[src/rtl/mips_pkg.sv]
// Shared types and constants for the MEM/WB portion of the pipeline.
package mips_pkg;

  typedef enum logic [2:0] {
    MEM_NONE = 3'd0,
    MEM_LB   = 3'd1,
    MEM_LBU  = 3'd2,
    MEM_LH   = 3'd3,
    MEM_LHU  = 3'd4,
    MEM_LW   = 3'd5
  } mem_op_e;

  // Architectural zero register; writes to it are discarded.
  localparam int ZERO_REG = '0;

endpackage

[src/rtl/load_align.sv]
// Combinational load-data aligner: picks the addressed byte/halfword out of
// the raw little-endian memory word, extends it, and flags misaligned loads.
module load_align
  import mips_pkg::*;
(
  input  mem_op_e     mem_op,
  input  logic [1:0]  off,
  input  logic [31:0] raw,
  input  logic [31:0] alu_out,
  output logic [31:0] data,
  output logic        misalign
);

  logic [7:0]  byte_sel;
  logic [15:0] half_sel;

  // Select the addressed lane, then extend according to the load type.
  always_comb begin
    byte_sel = raw[{off, 3'b000} +: 8];
    half_sel = off[1] ? raw[31:16] : raw[15:0];
    data     = alu_out;
    misalign = 1'b0;
    case (mem_op)
      MEM_LB:  data = {{24{byte_sel[7]}}, byte_sel};
      MEM_LBU: data = {24'h0, byte_sel};
      MEM_LH: begin
        data     = {{16{half_sel[15]}}, half_sel};
        misalign = off[0];
      end
      MEM_LHU: begin
        data     = {16'h0, half_sel};
        misalign = off[0];
      end
      MEM_LW: begin
        data     = raw;
        misalign = (off != 2'b00);
      end
      default: data = alu_out;
    endcase
  end

endmodule

[src/rtl/writeback_stage.sv]
// MEM->WB pipeline register with stall/flush, r0 write suppression and a
// retired-instruction counter. Load alignment is done ahead of the register.
module writeback_stage
  import mips_pkg::*;
#(
  parameter int REG_AW = 5,
  parameter int CNT_W  = 32
) (
  input  logic              clk,
  input  logic              rst,
  input  logic              valid_m,
  input  logic              reg_write_m,
  input  mem_op_e           mem_op_m,
  input  logic [31:0]       alu_out_m,
  input  logic [31:0]       read_data_m,
  input  logic [REG_AW-1:0] write_reg_m,
  input  logic [31:0]       pc_m,
  input  logic              stall_w,
  input  logic              flush_w,
  output logic [31:0]       result_w,
  output logic [REG_AW-1:0] write_reg_w,
  output logic              reg_write_w,
  output logic              valid_w,
  output logic              misalign_w,
  output logic [31:0]       pc_w,
  output logic [CNT_W-1:0]  retired_cnt
);

  logic [31:0] aligned_data;
  logic        misalign_m;
  logic        reg_write_d;

  load_align u_load_align (
    .mem_op   (mem_op_m),
    .off      (alu_out_m[1:0]),
    .raw      (read_data_m),
    .alu_out  (alu_out_m),
    .data     (aligned_data),
    .misalign (misalign_m)
  );

  // Write enable is resolved before the register so the WB port is a flop output.
  assign reg_write_d = valid_m & reg_write_m & ~misalign_m &
                       (write_reg_m != REG_AW'(ZERO_REG));

  // Pipeline register: flush beats stall, stall beats capture.
  always_ff @(posedge clk or posedge rst) begin
    if (rst) begin
      result_w    <= '0;
      write_reg_w <= '0;
      reg_write_w <= 1'b0;
      valid_w     <= 1'b0;
      misalign_w  <= 1'b0;
      pc_w        <= '0;
    end else if (flush_w) begin
      valid_w     <= 1'b0;
      reg_write_w <= 1'b0;
      misalign_w  <= 1'b0;
    end else if (!stall_w) begin
      result_w    <= aligned_data;
      write_reg_w <= write_reg_m;
      reg_write_w <= reg_write_d;
      valid_w     <= valid_m;
      misalign_w  <= misalign_m;
      pc_w        <= pc_m;
    end
  end

  // Count an instruction as it leaves WB; a flush in that same cycle still counts it.
  always_ff @(posedge clk or posedge rst) begin
    if (rst) begin
      retired_cnt <= '0;
    end else if (valid_w && !stall_w) begin
      retired_cnt <= retired_cnt + 1'b1;
    end
  end

endmodule

[config.mk]
export PLATFORM = ihp-sg13g2
export DESIGN_NAME = writeback_stage
export DESIGN_NICKNAME = d
export VERILOG_FILES = /design/src/rtl/mips_pkg.sv /design/src/rtl/load_align.sv /design/src/rtl/writeback_stage.sv
export SDC_FILE = /design/constraint.sdc
export NUM_CORES = 1
export LEC_CHECK = 0
export BUFFER_PORTS_ARGS = -buffer_cell sg13g2_buf_2
export CORE_MARGIN = 25
export CORE_UTILIZATION = 54
export CTS_CLUSTER_DIAMETER = 50
export DETAILED_ROUTE_END_ITERATION = 7
export HOLD_SLACK_MARGIN = 0.02
export PLACE_DENSITY = 0.87
export SLEW_MARGIN = 20
export SYNTH_ARGS = -nofsm -noshare
export SYNTH_HDL_FRONTEND = slang
export SYNTH_SLANG_ARGS = --single-unit
[constraint.sdc]
create_clock -name clk -period 6 [get_ports clk]
set_input_delay 0.9 -clock clk [delete_from_list [all_inputs] [get_ports clk]]
set_output_delay 0.9 -clock clk [all_outputs]
set_load 0.03 [all_outputs]
* Yosys cells after proc, flatten, opt, wreduce, memory -nomap -nowiden
Cells that the tools add are included.
Storage, ports and cells: flip-flop bits (word level) 104, output and inout bits 104, logic and storage cells 36
Operators by class: add/sub/neg operators 1, equality and inequality tests 6, shifts and indexed selects 1, mux-type cells 9, bitwise gates (word level) 6, reductions and logical operators 6
Operator list (count):
- 32-bit one-hot mux with 5 select lines | 1
- 32-bit by 1-bit adder with 32-bit output, second input constant | 1
- 32-bit by 6-bit variable part select with 8-bit output | 1
- 16-bit 2-to-1 mux | 1
- 3-bit by 2-bit == test with 1-bit output, second input constant | 2
- 3-bit == test, second input constant | 2
- 1-bit 2-to-1 mux | 6
- 5-bit nonzero test | 1
- 1-bit bitwise AND | 3
- 3-bit by 1-bit == test with 1-bit output, second input constant | 1
- 1-bit inverter | 3
- 2-bit by 1-bit inequality test with 1-bit output, second input constant | 1
- 1-bit one-hot mux with 2 select lines | 1
- 2-bit AND reduction | 1
- 2-bit nonzero test | 1
- 2-bit OR reduction | 1
- 1-bit logical AND | 1
- 1-bit logical NOT | 1

* Longest topological paths before layout
Gate-level depths: netlist (run 1).
depth in word-level cells 8, depth in mapped cells 8

* Hierarchy
Synthesis (run 1) repeated with hierarchy kept, for this count alone.
Second synthesis, totals: cells, all modules 508, area, all modules 9739.3 µm²
By module, submodules not included:
- writeback_stage | instances 1, cells an instance 288, area an instance 7642.3 µm², seq. area each 5094.8 µm²
- load_align | instances 1, cells an instance 220, area an instance 2097.0 µm², seq. area each 0.0 µm²

* Worst setup path after synthesis (run 1)
OpenSTA, ideal clock, no wires.
path type in2reg, start point input port stall_w, end point register retired_cnt[26], library setup time 0.126 ns, arrival time 1.797 ns, required time 5.874 ns, path slack 4.076 ns, cell stages on the path 8, path buffers 3, path through buf_4 > nor2b_2 > nand4_1 > buf_2 > or4_1 > buf_4 > nor3_2 > xor2_1
On the way: longest elaborated chain between the ends 2
RTL lines:
- start, declared | RTL line writeback_stage.sv:18 | input logic stall_w,
- 1-bit logical NOT | RTL line writeback_stage.sv:73 | end else if (valid_w && !stall_w) begin
- 1-bit logical AND | RTL line writeback_stage.sv:73
- end signal, assigned | RTL line writeback_stage.sv:74 | retired_cnt <= retired_cnt + 1'b1;
- end, declared | RTL line writeback_stage.sv:26 | output logic [CNT_W-1:0] retired_cnt
No other way between the ends. A chain may end at the register's enable or synchronous reset.

* Worst setup path after layout (run 1)
Same ends and word-level chain as after synthesis.

==> reports/summary.txt, run 1 <==
Sequential power share: 0.611
Leak: 404.6 nW
Post-Place Cell Area: 11130 um2
Routed Antenna Nets: 0
Metal2 GRT Util: 0.2425
Cell count after synthesis: 482
Crit path time final: 2012 ps
#FFs+latches synth: 104
MaxCap Viol Count: 0
Total power: 1.729 mW
Tapcells: 0
Clk sinks: 104
Outcome: complete, but fails checks
Internal: 1.346 mW
TNS Setup: 0 ps
Largest area contributor in the netlist: dfrbpq_1
Final setup margin: 3988 ps
Avg Cell Area, Syn: 18.99 um2
Chip height: 180.2 um
Final setup viols: 0
Routed vias/inst: 6.343
Multiplexer area fraction after synthesis: 0.09915
Cts repair resizes: 0
DIE WIDTH: 180.2 um
Metal4 Use GR: 0.001486
Initial DRC Count: 332
Detailed Route WL: 23920 um
Metal3 Use GR: 0.1516
Top-count cell post-synth: dfrbpq_1
Critical path buffers and inverters: 1
Latest clock arrival within the worst-skew pair: 330 ps
Violated checks: fanout limit
GPL Wtd Cong: 0.5921
PortBufs: 213
Global-route wire length before repair: 35260 um
N_diodes: 0
Post-route cell area: 11570 um2
Fin. max-slew vios: 0
DIE AREA: 32470 um2
CP delay by family, top: simple AND/OR/NAND/NOR gates
Slowest stage delay, CP: 470 ps
Nets@finish: 835
Switch share: 0.2215
Clk buf depth: 2
Cells along the critical path: buf_2 > nor2b_2 > nand4_1 > or4_1 > nor3_2 > xor2_1
Row cnt: 34
Synth top area cells: dfrbpq_1 56%, mux2_1 9.9%, a22oi_1 7.4%, xnor2_1 3.8%, inv_1 2.9%
Gr usage total: 0.09638
Compound-Gate Fraction of Synth Area: 0.1257
CTS root buf: buf_4
Final worst-path cycle share: 0.3354
Slew @ Worst Pin: 518.1 ps
Share of cells above drive strength 1: 0.3269
Vias in the first global route: 4662
Xor-xnor portion of the synthesized cell area: 0.05235
Post-Syn Area: 9152 um2
# IOs: 214
Hold_buf cts: 0
Core box area: 16660 um2
Crit Path Class: in -> reg
Synth cell types: 30
Syn-to-layout area delta: 26.37%
Post-detail-place hpwl: 19850 um
Worst slew margin: 0.7934
Fmax: 496.9 MHz
Total grt overflow: 0
Drt first pass iters: 5
Type of origin of the critical path: primary input
Top cell type's share of synthesized area: 0.5568
Final hold viol count: 0
Number of remaining DRC errors: 0
Gate power share: 0.171
Clk pwr share: 0.218
Gr busiest metal: Metal2
Critical path capture point type: flop
Pins over their fanout limit: 1
RSZ-0062 raised after global routing: false
CP max FO: 8
Worst EP required: 6210 ps
Min Hold Slack: 284.4 ps
Worst IR Drop VDD: 1.809 mV
CP max stage cell: nand4_1
Post-synth top cells: 104 x dfrbpq_1, 62 x a22oi_1, 50 x mux2_1, 49 x inv_1, 31 x nand2_1
Clock slew at reported path FFs: 40 ps
Pre-CTS WS: 3679 ps
Post-synthesis simple-gate area fraction: 0.1069
Skew final: 5.866 ps
Initial antenna violation count: 0
CTS tree: done
Seq/Total Area, Yosys: 0.5568
Hold Path Class: reg -> reg
CP Data Arrival Time: 2220 ps
Routed length per instance: 32.72 um
Setup Fix Bufs, Post-CTS: 0
Top_reg_cell synth: dfrbpq_1
Yosys warns: 1
Syn nets: 592
Main combinational cell family by area after synthesis: compound AO/OA/AOI/OAI gates
H-tree levels: 4
Vias: 4637
TritonCTS buffer count: 17
PD cells: 149.5 nW/um2
Initial Util: 0.5495
Psw: 0.3829 mW
Largest net degree at the start of global routing: 17
kinds of logic after synthesis:
logic type | after synthesis
mux | 50
compound gates | 106
simple gates | 107
flops | 104
buf+inv | 82
xor+xnor | 33
final timing paths:
kind                            cells past startpoint                   startpoint                          end  slack [ps]
worst max-delay path                                6                      stall_w  retired_cnt[26]$_DFFE_PP0P_        3990
worst min-delay path                                1  retired_cnt[31]$_DFFE_PP0P_  retired_cnt[31]$_DFFE_PP0P_         280
worst max register to register                      5          valid_w$_DFFE_PP0P_  retired_cnt[26]$_DFFE_PP0P_        4410
worst min register to register                      1  retired_cnt[31]$_DFFE_PP0P_  retired_cnt[31]$_DFFE_PP0P_         280
max in group asynchronous                           6                          rst      result_w[8]$_DFFE_PP0P_        4200
min in group asynchronous                           2                          rst          pc_w[7]$_DFFE_PP0P_         870
metrics by stage:
stage / std cells / utilization
floorplan: 482 / -
global placement: 706 / 0.6682
detailed placement: 706 / 0.6682
CTS: 731 / 0.6943
global route: 731 / 0.6943
finish: 731 / 0.6943
state kept, by name, indices dropped and copies added (netlist names):
signal,flops
misalign_w,1
pc_w,32
valid_w,1
result_w,32
write_reg_w,5
reg_write_w,1
retired_cnt,32
layer usage:
layer / part of all wire / wire length [um] / vias up
Metal2: 0.52 / 12320 / 2181
Metal5: 0.0025 / 59 / -
Metal4: 0.040 / 953 / 9
Metal3: 0.44 / 10580 / 183
Metal1: - / - / 2264
layout by cell type (no fill, tap or decap), drive strengths merged:
master,netlist,final
nor2,13,13
nor4,2,2
or4,2,2
o21ai,17,17
xnor2,24,24
and3,1,1
xor2,9,9
nand4,9,9
nand2b,9,9
nand3b,1,1
a22oi,62,62
nand3,15,15
and2,10,10
nor2b,7,7
or2,2,2
inv,49,57
and4,1,1
buf,33,274
dfrbpq,104,104
a21o,5,5
a221oi,10,10
nor3,4,4
nand2,31,31
a21oi,12,12
mux2,50,50
power by group through the flow:
stage	Sequential [mW]	Combinational (mW)	Clock, mW
3_5_place_dp	1.07	0.295	0
2_1_floorplan	1.14	0.0925	0
4_1_cts	1.06	0.297	0.382
5_1_grt	1.06	0.315	0.411
6_report	1.06	0.295	0.377
3_3_place_gp	1.06	0.290	0
layout make-up:
cell class / instances / area [um2]
timing repair buffer: 257 / 2252
sequential: 104 / 5095
clock inverter: 8 / 43.55
fill: 745 / 5091
clock buffer: 17 / 391.9
multi-input combinational: 296 / 3516
inverter: 49 / 266.7
worst reg2reg max path, stage by stage (launching register included):
cell and delay [ps]:
dfrbpq_1 200, nor2b_2 150, nand4_1 470, or4_1 400, nor3_2 130, xor2_1 120
(Power assumes the default switching activity.)
==> inputs of run 2 (changes only) <==
Settings changed: CORE_UTILIZATION 54 to 50, PLACE_DENSITY 0.87 to 0.82.
Clock period 6 ns to 2.08 ns, I/O delays scaled along.
==> run 2 against run 1 <==
The flow still finishes with violations (fanout limit). Hold slack worse by 170 ps. First-iteration DRC count up 9.0%. Total power rose to 2.9 times the previous value. Sequential share of layout area down 0.40 points. Global-route usage down 0.25 points. Non-clock buffer count up 10. Setup slack worse by 3400 ps. Clock power rose to 2.9 times the previous value. Critical path depth down 1. Sequential cell count unchanged. Critical path type is now reg -> reg. Critical endpoint is now retired_cnt[24]$_DFFE_PP0P_. Highest routed layer unchanged.
==> reports/summary.txt, run 2 (synthesis gave the netlist of run 1 again) <==
Pre-CTS WS: 497.0 ps (-3182 ps)
Row cnt: 35 (+2.9%)
DIE AREA: 34330 um2 (+5.7%)
Initial antenna violation count: 0 (unchanged)
Chip height: 185.3 um (+2.8%)
Leak: 466.3 nW (+15%)
Commonest non-fill, non-tap cell in the layout: buf_2
Critical path capture point type: flop
CP max FO: 6 (-2)
TNS Setup: 0 ps (unchanged)
CTS tree: done
Total grt overflow: 0 (unchanged)
Routed vias/inst: 6.243 (-1.6%)
Nets@finish: 845 (+1.2%)
Internal: 3.888 mW (+190%)
Clk pwr share: 0.216 (-0.002)
Gate power share: 0.173 (+0.002)
Number of remaining DRC errors: 0 (unchanged)
Fmax: 692.8 MHz
Post-Place Cell Area: 11240 um2 (+0.96%)
Post-route cell area: 11670 um2 (+0.93%)
Tapcells: 0 (unchanged)
GPL Wtd Cong: 0.6245 (+5.5%)
Latest clock arrival within the worst-skew pair: 340 ps (about the same)
Pins over their fanout limit: 1 (unchanged)
Final setup viols: 0 (unchanged)
Clk buf depth: 2 (unchanged)
N_diodes: 0 (unchanged)
Crit path time final: 1444 ps
Final core occ: 0.6564 (-0.03791)
Outcome: complete, but fails checks
RSZ-0062 raised after global routing: false
Cts repair resizes: 0 (unchanged)
Initial DRC Count: 362 (+9.0%)
MaxCap Viol Count: 0 (unchanged)
PortBufs: 213 (unchanged)
Metal3 routed WL: 11190 um (+5.8%)
Top Registers: pc_w: 32 flops, result_w: 32 flops, retired_cnt: 32 flops
Gr usage total: 0.09388 (-0.002502)
Routed Antenna Nets: 0 (unchanged)
TritonCTS buffer count: 17 (unchanged)
Commonest cells after routing, fill and taps aside: 214 x buf_2, 104 x dfrbpq_1, 62 x a22oi_1
Worst IR Drop VDD: 3.166 mV (+75%)
Routed length per instance: 33.20 um (+1.5%)
PD cells: 428.6 nW/um2 (+190%)
Initial Util: 0.5147 (-0.03476)
# IOs: 214 (unchanged)
WL Metal4: 947 um (-0.63%)
CTS root buf: buf_4
Psw: 1.114 mW (+190%)
Violated checks: fanout limit
Share of cells above drive strength 1: 0.3293 (+0.002335)
DIE WIDTH: 185.3 um (+2.8%)
CP Data Arrival Time: 1660 ps (-560 ps)
Vias: 4626 (-0.24%)
Fin. max-slew vios: 0 (unchanged)
Type of origin of the critical path: flop
Hold_buf cts: 0 (unchanged)
Post-detail-place hpwl: 20580 um (+3.7%)
H-tree levels: 4 (unchanged)
Drt first pass iters: 4 (-1)
Final worst-path cycle share: 0.6940
Skew final: 6.295 ps (+0.4294 ps)
Clock slew at reported path FFs: 40 ps (about the same)
Syn-to-layout area delta: 27.54%
Switch share: 0.2226 (+0.001149)
Worst slew margin: 0.8348 (+0.04139)
Worst EP required: 2290 ps (-3920 ps)
Detailed Route WL: 24600 um (+2.9%)
Clk sinks: 104 (unchanged)
Sequential power share: 0.611 (about the same)
WL Metal2: 12450 um (+1.0%)
Total power: 5.002 mW (+190%)
Final setup margin: 636.5 ps (-3351 ps)
Hold Path Class: in -> reg
Max layer used: Metal5
Global-route wire length before repair: 35500 um (+0.69%)
Crit Path Class: reg -> reg
Setup Fix Bufs, Post-CTS: 0 (unchanged)
Slew @ Worst Pin: 414.3 ps (-103.8 ps)
Vias in the first global route: 4742 (+1.7%)
Final hold viol count: 0 (unchanged)
Largest net degree at the start of global routing: 17 (unchanged)
Core box area: 17780 um2 (+6.8%)
run 2: cell types whose count changed in the layout (fill, tap and decap cells not counted):
cell   before  now
buf_1      44   50
buf_4       1    3
buf_2     213  214
buf_8      16   17
inv_1      57   56
inv_2       0    1
run 2: per-layer routing:
layer / up-vias / global-route usage
Metal2: 2174 / 0.2326
Metal4: 5 / 0.002773
Metal1: 2283 / -
Metal5: - / 0
Metal3: 164 / 0.1496
run 2: layout make-up:
| class | instances | area, um2 |
|---|---|---|
| fillers | 838 | 6109 |
| multi-input cells | 296 | 3516 |
| flip-flops and latches | 104 | 5095 |
| repair buffers | 267 | 2357 |
| inverters | 49 | 268.5 |
| clock buffers | 17 | 391.9 |
| clock inverters | 8 | 43.55 |
run 2: final timing paths:
kind                                               end  slack (ps)  cells after the start                        start
setup / recovery           retired_cnt[24]$_DFFE_PP0P_         640                      5   retired_cnt[5]$_DFFE_PP0P_
max in group asynchronous      result_w[2]$_DFFE_PP0P_        1230                      5                          rst
hold reg to reg            retired_cnt[31]$_DFFE_PP0P_         290                      1  retired_cnt[31]$_DFFE_PP0P_
min in group asynchronous          pc_w[0]$_DFFE_PP0P_         210                      2                          rst
hold / removal                 reg_write_w$_DFFE_PP0P_         120                      2                      flush_w
setup reg to reg           retired_cnt[24]$_DFFE_PP0P_         640                      5   retired_cnt[5]$_DFFE_PP0P_
run 2: power groups by stage:
stage	clock (mW)	combinational [mW]	sequential, mW
global route	1.17	0.918	3.07
detailed placement	0	0.864	3.08
CTS	1.10	0.866	3.06
finish	1.08	0.866	3.05
global placement	0	0.846	3.07
floorplan	0	0.267	3.28
run 2: metrics by stage:
stage / cells / hold slack (ps)
floorplan: 482 / 351.1
global placement: 716 / 273.3
detailed placement: 716 / 279.4
CTS: 741 / 105.0
global route: 741 / 103.0
finish: 741 / 115.6
run 2: worst max-delay path, stage by stage, from the launching register on:
cell and delay (ps):
dfrbpq_1 240, nand4_1 200, or4_1 310, or4_1 310
nor3_2 140, xor2_1 120
==> inputs of run 3 (changes only) <==
Clock period 2.08 ns to 1.45 ns, I/O delays scaled along.
==> run 3 against run 2 <==
The run still ends with fanout limit unresolved. Wire length rose by 1.1%. Hold slack worse by 60 ps. Clock skew fell by 1.0 ps. Largest power group unchanged.
==> reports/summary.txt, run 3 (synthesis gave the netlist of run 1 again) <==
Commonest cells after routing, fill and taps aside: 219 x buf_2, 104 x dfrbpq_1, 62 x a22oi_1
Worst EP required: 1650 ps (-640 ps)
Slew @ Worst Pin: 274.5 ps (-139.8 ps)
Type of origin of the critical path: flop
Final hold viol count: 0 (unchanged)
Reg area: 5095 um2 (unchanged)
Row cnt: 35 (unchanged)
Routed length per instance: 33.12 um (-0.22%)
Worst Hold Endpoint: result_w[2]$_DFFE_PP0P_
CP Data Arrival Time: 1570 ps (-90 ps)
Total grt overflow: 0 (unchanged)
Fmax: 732.0 MHz (+5.7%)
Initial Util: 0.5147 (unchanged)
Critical path capture point type: flop
Syn-to-layout area delta: 28.37%
Clock slew at reported path FFs: 40 ps (about the same)
Chip height: 185.3 um (unchanged)
Latest clock arrival within the worst-skew pair: 330 ps (about the same)
Detailed Route WL: 24880 um (+1.1%)
Gate power share: 0.173 (about the same)
Hold Path Class: in -> reg
Min-Delay Path Depth: 3 (+1)
Psw: 1.606 mW (+44%)
DIE AREA: 34330 um2 (unchanged)
Placed Cells: 723 (+0.98%)
Tapcells: 0 (unchanged)
WL Metal2: 12760 um (+2.5%)
CTS root buf: buf_4
CP max FO: 8 (+2)
Vias in the first global route: 4882 (+3.0%)
Share of cells above drive strength 1: 0.3289 (-0.0003899)
Vias: 4658 (+0.69%)
Sequential power share: 0.609 (-0.002)
Worst r2r dst: retired_cnt[23]$_DFFE_PP0P_
PD cells: 611.7 nW/um2 (+43%)
Clk buf depth: 2 (unchanged)
TritonCTS buffer count: 17 (unchanged)
DIE WIDTH: 185.3 um (unchanged)
MaxCap Viol Count: 0 (unchanged)
Metal3 routed WL: 11280 um (+0.86%)
Fillers: 832 (-0.72%)
H-tree levels: 4 (unchanged)
Final std cells w/o fill: 751 (+1.3%)
Post-detail-place hpwl: 20680 um (+0.46%)
Core box area: 17780 um2 (unchanged)
Fin. max-slew vios: 0 (unchanged)
Leak: 462.8 nW (-0.75%)
Final setup viols: 0 (unchanged)
Global-route wire length before repair: 36610 um (+3.1%)
Switch share: 0.2234 (+0.0007921)
Cts repair resizes: 0 (unchanged)
Footprint of the multi-input gates: 3516 um2 (unchanged)
Violated checks: fanout limit
Gr busiest metal: Metal2
Outcome: complete, but fails checks
Number of remaining DRC errors: 0 (unchanged)
Metal2 GRT Util: 0.2441 (+0.01149)
Metal3 Use GR: 0.1512 (+0.001635)
CTS tree: done
Crit path time final: 1366 ps (-77.34 ps)
N_diodes: 0 (unchanged)
WL Metal4: 831 um (-12%)
Worst IR Drop VDD: 4.030 mV (+27%)
Clk sinks: 104 (unchanged)
Skew final: 5.286 ps (-1.010 ps)
PortBufs: 213 (unchanged)
Top Registers: pc_w: 32 flops, result_w: 32 flops, retired_cnt: 32 flops
Largest net degree at the start of global routing: 17 (unchanged)
Nets@finish: 855 (+1.2%)
Worst slew margin: 0.8905 (+0.05574)
R2R setup slack: 80 ps (-550 ps)
Routed vias/inst: 6.202 (-0.65%)
GPL Wtd Cong: 0.6094 (-2.4%)
Hold path startpoint: read_data_m[2]
Internal: 5.580 mW (+44%)
R2r startpoint: valid_w$_DFFE_PP0P_
Drt first pass iters: 5 (+1)
Worst reg2reg path depth: 6 (+1)
Pins over their fanout limit: 1 (unchanged)
Commonest non-fill, non-tap cell in the layout: buf_2
Final core occ: 0.6607 (+0.004285)
Final worst-path cycle share: 0.9422 (+0.2482)
Routed Antenna Nets: 0 (unchanged)
Crit Path Class: reg -> reg
Initial antenna violation count: 0 (unchanged)
Clk pwr share: 0.217 (about the same)
# IOs: 214 (unchanged)
Initial DRC Count: 300 (-17%)
Metal4 Use GR: 0.001189 (-0.001585)
Gr usage total: 0.09651 (+0.002632)
==> run 3: cell types whose count changed in the layout (fill, tap and decap cells not counted) <==
cell,before,now
buf_4,3,1
buf_1,50,56
dlygate4sd3_1,0,1
buf_2,214,219
==> run 3: worst max path at each step <==
stage,from,to,slack [ps],cells past startpoint
5_1_grt,valid_w$_DFFE_PP0P_,retired_cnt[23]$_DFFE_PP0P_,-5,6
2_1_floorplan,retired_cnt[6]$_DFFE_PP0P_,retired_cnt[26]$_DFFE_PP0P_,90,6
3_3_place_gp,stall_w,retired_cnt[26]$_DFFE_PP0P_,100,7
4_1_cts,retired_cnt[8]$_DFFE_PP0P_,retired_cnt[26]$_DFFE_PP0P_,20,5
6_report,valid_w$_DFFE_PP0P_,retired_cnt[23]$_DFFE_PP0P_,80,6
3_5_place_dp,stall_w,retired_cnt[26]$_DFFE_PP0P_,30,7
==> run 3: area by class of cell <==
| type | instances | area share |
|---|---|---|
| inverters | 49 | 0.02286 |
| flip-flops and latches | 104 | 0.4337 |
| clock buffers | 17 | 0.03336 |
| clock inverters | 8 | 0.003707 |
| repair buffers | 277 | 0.2071 |
| multi-input cells | 296 | 0.2993 |
==> run 3: metal layers <==
layer   up-vias  part of all wire
Metal5        -                 0
Metal4        0             0.033
Metal3      155              0.45
Metal2     2200              0.51
Metal1     2303                 -
==> run 3: power by group through the flow <==
stage / logic [mW] / registers, mW / clock network (mW)
6_report: 1.25 / 4.38 / 1.56
5_1_grt: 1.33 / 4.40 / 1.71
4_1_cts: 1.25 / 4.38 / 1.58
3_5_place_dp: 1.24 / 4.42 / 0
3_3_place_gp: 1.22 / 4.40 / 0
2_1_floorplan: 0.383 / 4.71 / 0
==> run 3: through the flow <==
step                instance area [um2]  hold WS, ps  power, mW  worst slack, ps  setup TNS [ps]
global route                      11750        20.01      7.438           -5.373          -5.373
floorplan                          9154        270.2      5.094            86.05               0
CTS                               11730        38.51      7.215            17.74               0
finish                            11750        55.56      7.186            83.83               0
detailed placement                11280        276.3      5.659            25.49               0
global placement                  11280        275.3      5.617            97.87               0
==> run 3: what timing repair did <==
item / in CTS / in global routing
setup buffers: 0 / 2
hold buffers: 1 / 0
setup endpoints to repair: 0 / 7
endpoints found under the hold margin: 2 / 0
==> run 3: critical path: stages, from the launching register on <==
cell	delay, ps
dfrbpq_1	190
nor2b_2	140
nand4_1	140
buf_2	160
or4_1	320
nor2_1	160
xnor2_1	120
